## config.mk

```make
export PLATFORM = asap7
export DESIGN_NAME = aw_channel
export DESIGN_NICKNAME = d
export VERILOG_FILES = /design/src/rtl/aw_channel.sv
export SDC_FILE = /design/constraint.sdc
export NUM_CORES = 1
export LEC_CHECK = 0
export BUFFER_PORTS_ARGS = -buffer_cell BUFx2_ASAP7_75t_R
export CORE_ASPECT_RATIO = 1.75
export CORE_UTILIZATION = 30
export CORNER = TC
export CTS_CLUSTER_DIAMETER = 5
export DETAILED_ROUTE_END_ITERATION = 16
export PLACE_DENSITY_LB_ADDON = 0.15
export SYNTH_ARGS = -nofsm -noshare
export SYNTH_HDL_FRONTEND = slang
export SYNTH_SLANG_ARGS = --single-unit
```

## constraint.sdc

```tcl
# times in ps, capacitances in fF
create_clock -name aclk -period 870 [get_ports aclk]
set_input_delay 130.5 -clock aclk [delete_from_list [all_inputs] [get_ports aclk]]
set_output_delay 130.5 -clock aclk [all_outputs]
set_load 5 [all_outputs]
```

## src/rtl/aw_channel.sv

```systemverilog
// Write-address stage of the AXI downsizer: splits one wide AW burst into narrow AW bursts
// and feeds per-beat sub-transfer counts to the W splitter. Optional: AW_BURST_CHECK_EN.
module aw_channel #(
    parameter int ADDR_WIDTH    = 32,
    parameter int M_DATA_WIDTH  = 128,
    parameter int S_DATA_WIDTH  = 32,
    parameter int MAX_SUB_TRANS = M_DATA_WIDTH / S_DATA_WIDTH,
    parameter int MAX_BURST_LEN = 256,
    parameter int W_FIFO_DEPTH  = 8,
    parameter int XFER_D_IN     = 3
) (
    input  logic                  aclk,
    input  logic                  arst_n,
    input  logic [ADDR_WIDTH-1:0] m_awaddr,
    input  logic [7:0]            m_awlen,
    input  logic [2:0]            m_awsize,
    input  logic [1:0]            m_awburst,
    input  logic                  m_awvalid,
    output logic                  m_awready,
    output logic [ADDR_WIDTH-1:0] s_awaddr,
    output logic [7:0]            s_awlen,
    output logic [2:0]            s_awsize,
    output logic [1:0]            s_awburst,
    output logic                  s_awvalid,
    input  logic                  s_awready,
    output logic [XFER_D_IN-1:0]  xfer_data_o,
    output logic                  xfer_empty_o,
    input  logic                  xfer_rd_valid_i,
    output logic [7:0]            b_split_cnt,
    output logic                  b_info_valid,
    output logic                  burst_err
);

    localparam int S_SIZE      = $clog2(S_DATA_WIDTH / 8);
    localparam int SUB_SHIFT   = $clog2(MAX_SUB_TRANS);
    localparam int BURST_SHIFT = $clog2(MAX_BURST_LEN);
    localparam int PTR_W       = $clog2(W_FIFO_DEPTH);

    typedef enum logic [1:0] {IDLE, ISSUE, DRAIN} state_t;

    state_t                 state_reg, state_next;
    logic [ADDR_WIDTH-1:0]  addr_reg;
    logic [2:0]             size_reg;
    logic [XFER_D_IN-1:0]   r_reg;
    logic [10:0]            rem_reg;
    logic [8:0]             push_cnt_reg;
    logic [8:0]             push_cnt_next;
    logic [7:0]             b_split_cnt_reg;
    logic                   b_info_valid_reg;

    logic                   m_hs, s_hs;
    logic [2:0]             size_eff, size_calc, r_shift;
    logic [10:0]            r_calc, t_calc;
    logic [11:0]            split_calc;
    logic [7:0]             burst_len;
    logic [10:0]            burst_beats;
    logic [ADDR_WIDTH-1:0]  addr_step;

    logic [XFER_D_IN-1:0]   fifo_mem [W_FIFO_DEPTH];
    logic [PTR_W-1:0]       wr_ptr_reg, rd_ptr_reg;
    logic [PTR_W:0]         fifo_cnt_reg;
    logic                   fifo_full, fifo_empty, push_en, pop_en;

    assign m_hs = m_awvalid && m_awready;
    assign s_hs = s_awvalid && s_awready;

    // Sizes wider than the wide bus are clamped so R never exceeds MAX_SUB_TRANS.
    always_comb begin
        if (m_awsize > 3'(S_SIZE + SUB_SHIFT))
            size_eff = 3'(S_SIZE + SUB_SHIFT);
        else
            size_eff = m_awsize;
        if (size_eff > 3'(S_SIZE)) begin
            r_shift   = size_eff - 3'(S_SIZE);
            size_calc = 3'(S_SIZE);
        end else begin
            r_shift   = 3'd0;
            size_calc = size_eff;
        end
        r_calc     = 11'd1 << r_shift;
        t_calc     = ({3'd0, m_awlen} + 11'd1) * r_calc;
        split_calc = ({1'b0, t_calc} + 12'(MAX_BURST_LEN - 1)) >> BURST_SHIFT;
    end

    always_comb begin
        if (rem_reg >= 11'(MAX_BURST_LEN))
            burst_len = 8'(MAX_BURST_LEN - 1);
        else
            burst_len = 8'(rem_reg - 11'd1);
        burst_beats = {3'd0, burst_len} + 11'd1;
        addr_step   = ADDR_WIDTH'(burst_beats) << size_reg;
    end

    // Full is taken from the registered count, so a same-cycle pop never frees a slot early.
    assign fifo_full     = fifo_cnt_reg[PTR_W];
    assign fifo_empty    = (fifo_cnt_reg == '0);
    assign push_en       = (push_cnt_reg != 9'd0) && !fifo_full;
    assign pop_en        = xfer_rd_valid_i && !fifo_empty;
    assign push_cnt_next = push_cnt_reg - 9'(push_en);

    always_comb begin
        state_next = state_reg;
        m_awready  = 1'b0;
        s_awvalid  = 1'b0;
        case (state_reg)
            IDLE: begin
                m_awready = 1'b1;
                if (m_awvalid)
                    state_next = ISSUE;
            end
            ISSUE: begin
                s_awvalid = 1'b1;
                if (s_awready && (rem_reg == burst_beats))
                    state_next = (push_cnt_next != 9'd0) ? DRAIN : IDLE;
            end
            DRAIN: begin
                if (push_cnt_next == 9'd0)
                    state_next = IDLE;
            end
            default: state_next = IDLE;
        endcase
    end

    always_ff @(posedge aclk or negedge arst_n) begin
        if (!arst_n)
            state_reg <= IDLE;
        else
            state_reg <= state_next;
    end

    always_ff @(posedge aclk or negedge arst_n) begin
        if (!arst_n) begin
            addr_reg         <= '0;
            size_reg         <= '0;
            r_reg            <= '0;
            rem_reg          <= '0;
            push_cnt_reg     <= '0;
            b_split_cnt_reg  <= '0;
            b_info_valid_reg <= 1'b0;
        end else begin
            b_info_valid_reg <= m_hs;
            if (m_hs) begin
                addr_reg        <= m_awaddr;
                size_reg        <= size_calc;
                r_reg           <= XFER_D_IN'(r_calc);
                rem_reg         <= t_calc;
                push_cnt_reg    <= {1'b0, m_awlen} + 9'd1;
                b_split_cnt_reg <= 8'(split_calc);
            end else begin
                push_cnt_reg <= push_cnt_next;
                if (s_hs) begin
                    rem_reg  <= rem_reg - burst_beats;
                    addr_reg <= addr_reg + addr_step;
                end
            end
        end
    end

    always_ff @(posedge aclk) begin
        if (push_en)
            fifo_mem[wr_ptr_reg] <= r_reg;
    end

    always_ff @(posedge aclk or negedge arst_n) begin
        if (!arst_n) begin
            wr_ptr_reg   <= '0;
            rd_ptr_reg   <= '0;
            fifo_cnt_reg <= '0;
        end else begin
            if (push_en)
                wr_ptr_reg <= wr_ptr_reg + 1'b1;
            if (pop_en)
                rd_ptr_reg <= rd_ptr_reg + 1'b1;
            case ({push_en, pop_en})
                2'b10:   fifo_cnt_reg <= fifo_cnt_reg + 1'b1;
                2'b01:   fifo_cnt_reg <= fifo_cnt_reg - 1'b1;
                default: fifo_cnt_reg <= fifo_cnt_reg;
            endcase
        end
    end

    assign xfer_data_o  = fifo_empty ? '0 : fifo_mem[rd_ptr_reg];
    assign xfer_empty_o = fifo_empty;

    // Narrow fields read as zero outside ISSUE; they only move on a narrow handshake.
    assign s_awaddr  = (state_reg == ISSUE) ? addr_reg : '0;
    assign s_awlen   = (state_reg == ISSUE) ? burst_len : 8'd0;
    assign s_awsize  = (state_reg == ISSUE) ? size_reg : 3'd0;
    assign s_awburst = (state_reg == ISSUE) ? 2'b01 : 2'b00;

    assign b_split_cnt  = b_split_cnt_reg;
    assign b_info_valid = b_info_valid_reg;

`ifdef AW_BURST_CHECK_EN
    logic burst_err_reg;

    always_ff @(posedge aclk or negedge arst_n) begin
        if (!arst_n)
            burst_err_reg <= 1'b0;
        else if (m_hs && (m_awburst != 2'b01))
            burst_err_reg <= 1'b1;
    end

    assign burst_err = burst_err_reg;
`else
    logic unused_awburst;
    assign unused_awburst = ^m_awburst;
    assign burst_err      = 1'b0;
`endif

endmodule

```

==> impl_metrics.env, run 1 <==
export IMPL_setup_viol=0
export IMPL_yosysWarningCount=1
export IMPL_row_count=93
export IMPL_viasPerCell=7.02
export IMPL_status="completed"
export IMPL_power_frac_seq=0.267
export IMPL_htreeDepth=3
export IMPL_crit_arrival_ps=661
export IMPL_cts_buffers_inserted=9
export IMPL_drt_initial_drc_count=189
export IMPL_worstSetupPathType="register to register"
export IMPL_min_path_type="register to register"
export IMPL_fmax_mhz=1610
export IMPL_nets=1032
export IMPL_cts_root_buffer="BUFx8"
export IMPL_drtPass1Iterations=3
export IMPL_post_route_drc_count=0
export IMPL_r2r_start="size_reg[0]"
export IMPL_largest_reg_flops=32
export IMPL_postLayoutCellArea_um2=123
export IMPL_startpoint="size_reg[0]"
export IMPL_postCtsSetupBuffers=0
export IMPL_end_kind="register"
export IMPL_ys_async_sr_fraction=0.753
export IMPL_max_vdd_ir_drop_v=0.00208
export IMPL_hold_viol=0
export IMPL_cp_cell_sequence="INVx2 -> OR5x1 -> FAx1 -> FAx1 -> INVx1 -> AO222x2 -> OA211x2 -> OA211x2 -> AOI211x1 -> OR4x1 -> XOR2x2 -> AO21x1"
export IMPL_power_density_nw_per_um2=10100
export IMPL_synth_top_flop_cell="DFFASRHQNx1"
export IMPL_placedInstanceArea_um2=121
export IMPL_via_count=8212
export IMPL_insertion_delay_ps=59
export IMPL_worst_path_buf_inv=2
export IMPL_crit_path_start_kind="register"
export IMPL_syn_area_um2=109
export IMPL_setup_slack_ps=250
export IMPL_io_pins=111
export IMPL_pwr_share_comb=0.655
export IMPL_io_buffers=100
export IMPL_slowest_stage="DFFASRHQNx1"
export IMPL_yosys_top_cells_area="DFFASRHQNx1, DFFHQNx1, NAND2x1"
export IMPL_clockPowerShare=0.079
export IMPL_track_usage=0.0777
export IMPL_grt_max_degree=51
export IMPL_finalSetupTns_ps=0
export IMPL_p_sw_frac=0.468
export IMPL_power_mw=1.25
export IMPL_synthesis_instances=844
export IMPL_min_from="fifo_mem[1][2]"
export IMPL_grt_pass1_vias=7673
export IMPL_grt_pass1_wl_um=4280
export IMPL_fin_util=0.342
export IMPL_ys_ff_latch=97
export IMPL_dpl_hpwl_um=2150
export IMPL_p_leak_nw=85.0
export IMPL_required_ps=911
export IMPL_avgSynthCellArea_um2=0.129
export IMPL_cp_depth=12
export IMPL_p_int_mw=0.664
export IMPL_path_max_fanout=28
export IMPL_timing_final_crit_share=0.713
export IMPL_netlist_area_leader_share=0.254
export IMPL_finalCriticalPeriod_ps=620
export IMPL_max_stage_delay_ps=149
export IMPL_reg2reg_depth=12
export IMPL_slew_violations=0
export IMPL_dp_slack_ps=254
export IMPL_area_delta_synth_final_pct=13.3
export IMPL_globalplace_congestion=0.561
export IMPL_cts_tree="done"
export IMPL_top_layer="M5"
export IMPL_hold_buffers=0
export IMPL_antenna_left=0
export IMPL_yosysSeqAreaShare=0.318
export IMPL_path_clk_slew_ps=21
export IMPL_drive_above_1_share=0.365
export IMPL_dieArea_um2=446
export IMPL_yosysMostFrequentCell="INVx1"
export IMPL_worst_pin_slew_ps=231
export IMPL_cts_resized=0
export IMPL_diodes=0
export IMPL_clk_path_buf_depth=2
export IMPL_synth_area_leader_cell="DFFASRHQNx1"
export IMPL_overflow=0
export IMPL_fp_dieW_um=16.4
export IMPL_p_switching_mw=0.584
export IMPL_routed_wl_um=2860
export IMPL_synth_common_cells="INVx1, DFFASRHQNx1, NAND2x1"
export IMPL_n_fill_cell=1904
export IMPL_die_h_um=27.2
export IMPL_rsz0062_at_grt="false"
export IMPL_cap_violations=0
export IMPL_wl_m4_um=178
export IMPL_hold_path_cell_count=1
export IMPL_initial_core_util=0.302
export IMPL_slew_headroom=0.278
export IMPL_synthDistinctLibCells=52
export IMPL_clock_skew_ps=4.32
export IMPL_m3WireLength_um=1480
export IMPL_fp_coreArea_um2=361
export IMPL_numClockSinks=97
export IMPL_crit_family="flip-flops"
export IMPL_routedLengthm2_um=1140
export IMPL_avgRoutedWirePerCell_um=2.45
==> final timing paths <==
kind                                       end  slack, ps
min in group asynchronous       b_split_cnt[0]         99
worst min register to register  fifo_mem[1][2]         53
worst max register to register    addr_reg[13]        250
worst max-delay path              addr_reg[13]        250
max in group asynchronous         addr_reg[12]        650
worst min-delay path            fifo_mem[1][2]         53
==> layout make-up <==
type | instances | area (um2) | area share
well taps | 186 | 5.42 | 0.0440
tie cells | 81 | 3.54 | 0.0287
repair buffers | 104 | 7.70 | 0.0624
clock inverters | 5 | 0.787 | 0.00638
multi-input cells | 604 | 65.9 | 0.534
inverters | 81 | 3.57 | 0.0289
flip-flops and latches | 97 | 34.7 | 0.281
clock buffers | 11 | 1.81 | 0.0147
==> power by group through the flow <==
stage / logic (mW) / clock network, mW / registers, mW
6_report: 0.818 / 0.0981 / 0.333
5_1_grt: 0.856 / 0.104 / 0.340
4_1_cts: 0.823 / 0.100 / 0.334
3_5_place_dp: 0.820 / 0 / 0.338
3_3_place_gp: 0.819 / 0 / 0.338
2_1_floorplan: 0.738 / 0 / 0.295
==> metal layers <==
layer,vias up,GRT usage
M6,0,0
M1,3134,-
M2,4734,0.170
M3,296,0.167
M4,48,0.0191
M7,-,0
M5,0,0.0200
==> cell usage in the layout (no fill, tap or decap), drive strengths merged, types with 9 or more instances in the layout <==
cell and count:
NAND2 74, AO32 14, OAI21 14, OA21 61
AO31 9, XNOR2 40, AND2 38, AO21 53
OR3 41, INV 85, OR4 18, BUF 115
DFFASRHQN 73, TIEHI 73, DFFHQN 24, NOR2 42
XOR2 9, AND4 15, OR2 16, AND3 48
OA211 43
==> logic make-up (layout without fill, tap and decap cells) <==
kind of cell,count (synthesis),after routing,synth area share
buffers and inverters,141,201,0.0755
AO/OA/AOI/OAI,235,235,0.254
AND/OR/NAND/NOR,311,311,0.265
XOR/XNOR,49,49,0.0723
other,2,81,0.000804
adder cells (fa/ha/maj),9,9,0.0135
flip-flops,97,97,0.318
==> stage by stage <==
stage               hold slack (ps)  std cells
floorplan                      51.6        923
global placement               53.2       1153
detailed placement             53.4       1153
CTS                            53.5       1169
global route                   54.7       1169
finish                         52.7       1169
(Power assumes the default switching activity.)
==> run 2: changes to the inputs <==
==> constraint.sdc (replaced) <==
# times in ps, capacitances in fF
create_clock -name aclk -period 600 [get_ports aclk]
set_input_delay 90 -clock aclk [delete_from_list [all_inputs] [get_ports aclk]]
set_output_delay 90 -clock aclk [all_outputs]
set_load 5 [all_outputs]
==> impl_metrics.env, run 2 (synthesis results as in run 1) <==
export IMPL_clk_path_buf_depth=2
export IMPL_grt_max_degree=51
export IMPL_dpl_hpwl_um=2160
export IMPL_setup_slack_ps=63.9
export IMPL_n_fill_cell=1877
export IMPL_max_stage_delay_ps=92
export IMPL_cts_tree="done"
export IMPL_fmax_mhz=1870
export IMPL_required_ps=641
export IMPL_globalplace_congestion=0.556
export IMPL_pwr_share_comb=0.664
export IMPL_io_pins=111
export IMPL_clockPowerShare=0.079
export IMPL_rsz0062_at_grt="false"
export IMPL_hold_buffers=0
export IMPL_worst_path_buf_inv=1
export IMPL_row_count=93
export IMPL_crit_arrival_ps=577
export IMPL_overflow=0
export IMPL_io_buffers=100
export IMPL_slew_headroom=0.271
export IMPL_dp_slack_ps=69.8
export IMPL_power_frac_seq=0.257
export IMPL_min_path_type="input pin to asynchronous set/reset pin"
export IMPL_viasPerCell=7.01
export IMPL_p_int_mw=0.971
export IMPL_crit_family="compound AO/OA/AOI/OAI gates"
export IMPL_power_density_nw_per_um2=14700
export IMPL_track_usage=0.0789
export IMPL_postCtsSetupBuffers=0
export IMPL_timing_final_crit_share=0.893
export IMPL_clock_skew_ps=4.72
export IMPL_status="completed"
export IMPL_cts_resized=0
export IMPL_area_delta_synth_final_pct=14.1
export IMPL_worstSetupPathType="register to register"
export IMPL_initial_core_util=0.302
export IMPL_cap_violations=0
export IMPL_avgRoutedWirePerCell_um=2.45
export IMPL_htreeDepth=3
export IMPL_antenna_left=0
export IMPL_crit_path_start_kind="register"
export IMPL_worst_pin_slew_ps=233
export IMPL_finalCriticalPeriod_ps=536
export IMPL_cts_buffers_inserted=9
export IMPL_cts_root_buffer="BUFx8"
export IMPL_routed_wl_um=2880
export IMPL_grt_pass1_wl_um=4350
export IMPL_path_clk_slew_ps=21
export IMPL_p_sw_frac=0.467
export IMPL_setup_viol=0
export IMPL_max_vdd_ir_drop_v=0.00415
export IMPL_post_route_drc_count=0
export IMPL_fp_dieW_um=16.4
export IMPL_path_max_fanout=9
export IMPL_hold_viol=0
export IMPL_p_switching_mw=0.850
export IMPL_diodes=0
export IMPL_mostFrequentLayoutCells="BUFx2, INVx1, NAND2x1, DFFASRHQNx1, TIEHIx1"
export IMPL_slowest_stage="DFFASRHQNx1"
export IMPL_drtPass1Iterations=4
export IMPL_drive_above_1_share=0.370
export IMPL_fin_util=0.344
export IMPL_numClockSinks=97
export IMPL_via_count=8255
export IMPL_finalSetupTns_ps=0
export IMPL_fp_coreArea_um2=361
export IMPL_largest_reg_flops=32
export IMPL_dieArea_um2=446
export IMPL_insertion_delay_ps=59
export IMPL_nets=1040
export IMPL_end_kind="register"
export IMPL_die_h_um=27.2
export IMPL_grt_pass1_vias=7770
export IMPL_layout_commonest_cell="BUFx2"
export IMPL_drt_initial_drc_count=156
export IMPL_p_leak_nw=85.9
export IMPL_slew_violations=0
export IMPL_cp_cell_sequence="AND4x1 -> NAND2x1 -> FAx1 -> FAx1 -> INVx1 -> AO222x2 -> OA211x2 -> OA211x2 -> AOI211x1 -> OR4x1 -> XOR2x2 -> AO21x1"
==> run 2: cell count changes in the layout (fill, tap and decap cells not counted), sizes merged <==
cell     before  now
BUF         115  122
CKINVDC       1    2
==> run 2: final timing paths <==
kind / from / end / slack [ps] / depth (start not counted)
max reg2reg: rem_reg[8] / addr_reg[13] / 64 / 12
max: rem_reg[8] / addr_reg[13] / 64 / 12
min reg2reg: fifo_mem[1][0] / fifo_mem[1][0] / 53 / 1
min in group aclk: m_awaddr[8] / addr_reg[8] / 51 / 2
max in group asynchronous: arst_n / rem_reg[4] / 419 / 2
min: arst_n / rd_ptr_reg[1] / 49 / 1
==> run 2: power by group through the flow <==
stage / clock (mW) / combinational, mW / sequential, mW
2_1_floorplan: 0 / 1.07 / 0.428
5_1_grt: 0.153 / 1.27 / 0.478
6_report: 0.144 / 1.21 / 0.468
3_5_place_dp: 0 / 1.21 / 0.475
4_1_cts: 0.147 / 1.22 / 0.469
3_3_place_gp: 0 / 1.21 / 0.475
==> run 2: final cells by class <==
type,instances,area (um2),share of cell area
Multi-Input combinational cell,604,65.9,0.530
Inverter,81,3.57,0.0288
Timing Repair Buffer,112,8.34,0.0671
Tie cell,81,3.54,0.0285
Clock inverter,6,1.02,0.00822
Tap cell,186,5.42,0.0437
Sequential cell,97,34.7,0.279
Clock buffer,10,1.78,0.0143
==> run 2: layer usage <==
metal,up-vias,GRT usage,wire length (um),part of all wire
M7,-,0,0,0
M6,0,0,0,0
M5,0,0.0214,62,0.022
M4,43,0.0194,181,0.063
M3,320,0.171,1510,0.53
M2,4742,0.169,1120,0.39
M1,3150,-,-,-
==> run 2: per-stage QoR <==
step / area (um2) / instances / power, mW / hold WS [ps]
floorplan: 112 / 923 / 1.50 / 51.6
global placement: 121 / 1161 / 1.69 / 53.0
detailed placement: 121 / 1161 / 1.69 / 53.4
CTS: 124 / 1177 / 1.83 / 47.1
global route: 124 / 1177 / 1.90 / 46.9
finish: 124 / 1177 / 1.82 / 49.5
==> run 3: changes to the inputs <==
--- a/config.mk
+++ b/config.mk
@@ -11,6 +11,7 @@
 export CORNER = TC
 export CTS_CLUSTER_DIAMETER = 5
 export DETAILED_ROUTE_END_ITERATION = 16
+export GPL_TIMING_DRIVEN = 0
 export PLACE_DENSITY_LB_ADDON = 0.15
 export SYNTH_ARGS = -nofsm -noshare
 export SYNTH_HDL_FRONTEND = slang
==> impl_metrics.env, run 3 (synthesis results as in run 1) <==
export IMPL_r2r_slack_ps=23
export IMPL_busiest_layer="M3"
export IMPL_stdcell_count=1221
export IMPL_setup_viol=0
export IMPL_numClockSinks=97
export IMPL_antenna_left=0
export IMPL_largest_reg_flops=32
export IMPL_cap_violations=0
export IMPL_row_count=93
export IMPL_finalSetupTns_ps=0
export IMPL_fin_util=0.356
export IMPL_reg2reg_depth=15
export IMPL_grt_pass1_vias=7936
export IMPL_via_count=8608
export IMPL_drtPass1Iterations=4
export IMPL_path_clk_slew_ps=22
export IMPL_area_delta_synth_final_pct=18.1
export IMPL_avgRoutedWirePerCell_um=2.56
export IMPL_drt_initial_drc_count=182
export IMPL_startpoint="rem_reg[9]"
export IMPL_cts_tree="done"
export IMPL_io_buffers=95
export IMPL_routed_wl_um=3120
export IMPL_worst_pin_slew_ps=154
export IMPL_crit_arrival_ps=619
export IMPL_power_density_nw_per_um2=14600
export IMPL_status="completed"
export IMPL_r2r_start="rem_reg[9]"
export IMPL_end_kind="register"
export IMPL_grt_max_degree=39
export IMPL_post_route_drc_count=0
export IMPL_fp_coreArea_um2=361
export IMPL_initial_core_util=0.302
export IMPL_drive_above_1_share=0.396
export IMPL_cts_root_buffer="BUFx8"
export IMPL_m4_usage=0.0213
export IMPL_timing_final_crit_share=0.962
export IMPL_nets=1084
export IMPL_r2r_end="addr_reg[29]"
export IMPL_insertion_delay_ps=60
export IMPL_hold_buffers=0
export IMPL_io_pins=111
export IMPL_dpl_hpwl_um=2460
export IMPL_crit_path_start_kind="register"
export IMPL_grt_use_m2=0.177
export IMPL_diodes=0
export IMPL_slew_headroom=0.520
export IMPL_layout_commonest_cell="BUFx2"
export IMPL_clock_skew_ps=4.25
export IMPL_rsz0062_at_grt="false"
export IMPL_clk_path_buf_depth=2
export IMPL_mostFrequentLayoutCells="BUFx2, INVx1, NAND2x1, DFFASRHQNx1, TIEHIx1"
export IMPL_viasPerCell=7.05
export IMPL_dp_cells=1205
export IMPL_whs_ps=32.7
export IMPL_cts_buffers_inserted=9
export IMPL_hold_viol=0
export IMPL_htreeDepth=3
export IMPL_overflow=0
export IMPL_min_path_type="input pin to asynchronous set/reset pin"
export IMPL_postCtsSetupBuffers=0
export IMPL_crit_end="addr_reg[29]"
export IMPL_path_max_fanout=10
export IMPL_slew_violations=0
export IMPL_globalplace_congestion=0.577
export IMPL_die_h_um=27.2
export IMPL_m3_usage=0.189
export IMPL_required_ps=642
export IMPL_worstSetupPathType="register to register"
export IMPL_finalCriticalPeriod_ps=577
export IMPL_cts_resized=0
export IMPL_p_leak_nw=91.6
export IMPL_max_vdd_ir_drop_v=0.00330
export IMPL_track_usage=0.0855
export IMPL_fp_dieW_um=16.4
export IMPL_dieArea_um2=446
export IMPL_fmax_mhz=1730
export IMPL_grt_pass1_wl_um=4620
-- run 3: per-layer routing --
metal,routed length [um],vias up
M1,-,3238
M7,0,-
M2,1130,4868
M5,85,0
M4,249,56
M6,0,0
M3,1660,446
-- run 3: power breakdown --
group / internal [mW] / total [mW] / switching [mW] / leakage (nW)
clock: 0.0623 / 0.151 / 0.0889 / 3.47
combinational: 0.590 / 1.28 / 0.694 / 69.9
sequential: 0.340 / 0.439 / 0.0987 / 18.2
-- run 3: final cells by class --
cell class                      instances  area, um2
Multi-Input combinational cell        604       65.9
Tap cell                              186       5.42
Fill cell                            1897        232
Inverter                               81       3.56
Clock inverter                          7       1.87
Clock buffer                            9       1.57
Tie cell                               81       3.54
Buffer                                 60       4.67
Timing Repair Buffer                   96       7.38
Sequential cell                        97       34.7
-- run 3: worst min-delay path by stage --
| stage | start | end |
|---|---|---|
| after floorplan | fifo_mem[1][0] | fifo_mem[1][0] |
| after global placement | fifo_mem[1][0] | fifo_mem[1][0] |
| after global routing | arst_n | rd_ptr_reg[0] |
| final | arst_n | rd_ptr_reg[0] |
| after detailed placement | fifo_mem[1][1] | fifo_mem[1][1] |
| after CTS | arst_n | rd_ptr_reg[0] |
-- run 3: stage by stage --
stage	area [um2]	setup WS [ps]	power [mW]
after floorplan	112	72.4	1.50
after global placement	125	32.7	1.73
after detailed placement	125	29.7	1.73
after CTS	129	27.4	1.88
after global routing	129	7.21	1.95
final	129	23.1	1.87
-- run 3: critical path, stage by stage, from the launching register on --
cell         delay, ps
DFFASRHQNx1         56
BUFx2               31
NAND3x1             22
BUFx2               38
OR5x1               50
BUFx2               24
FAx1                45
FAx1                55
INVx1               18
AO222x2             28
OA211x2             28
OA211x2             35
AOI211x1            26
OR4x1               45
XOR2x2              35
AO21x1              18
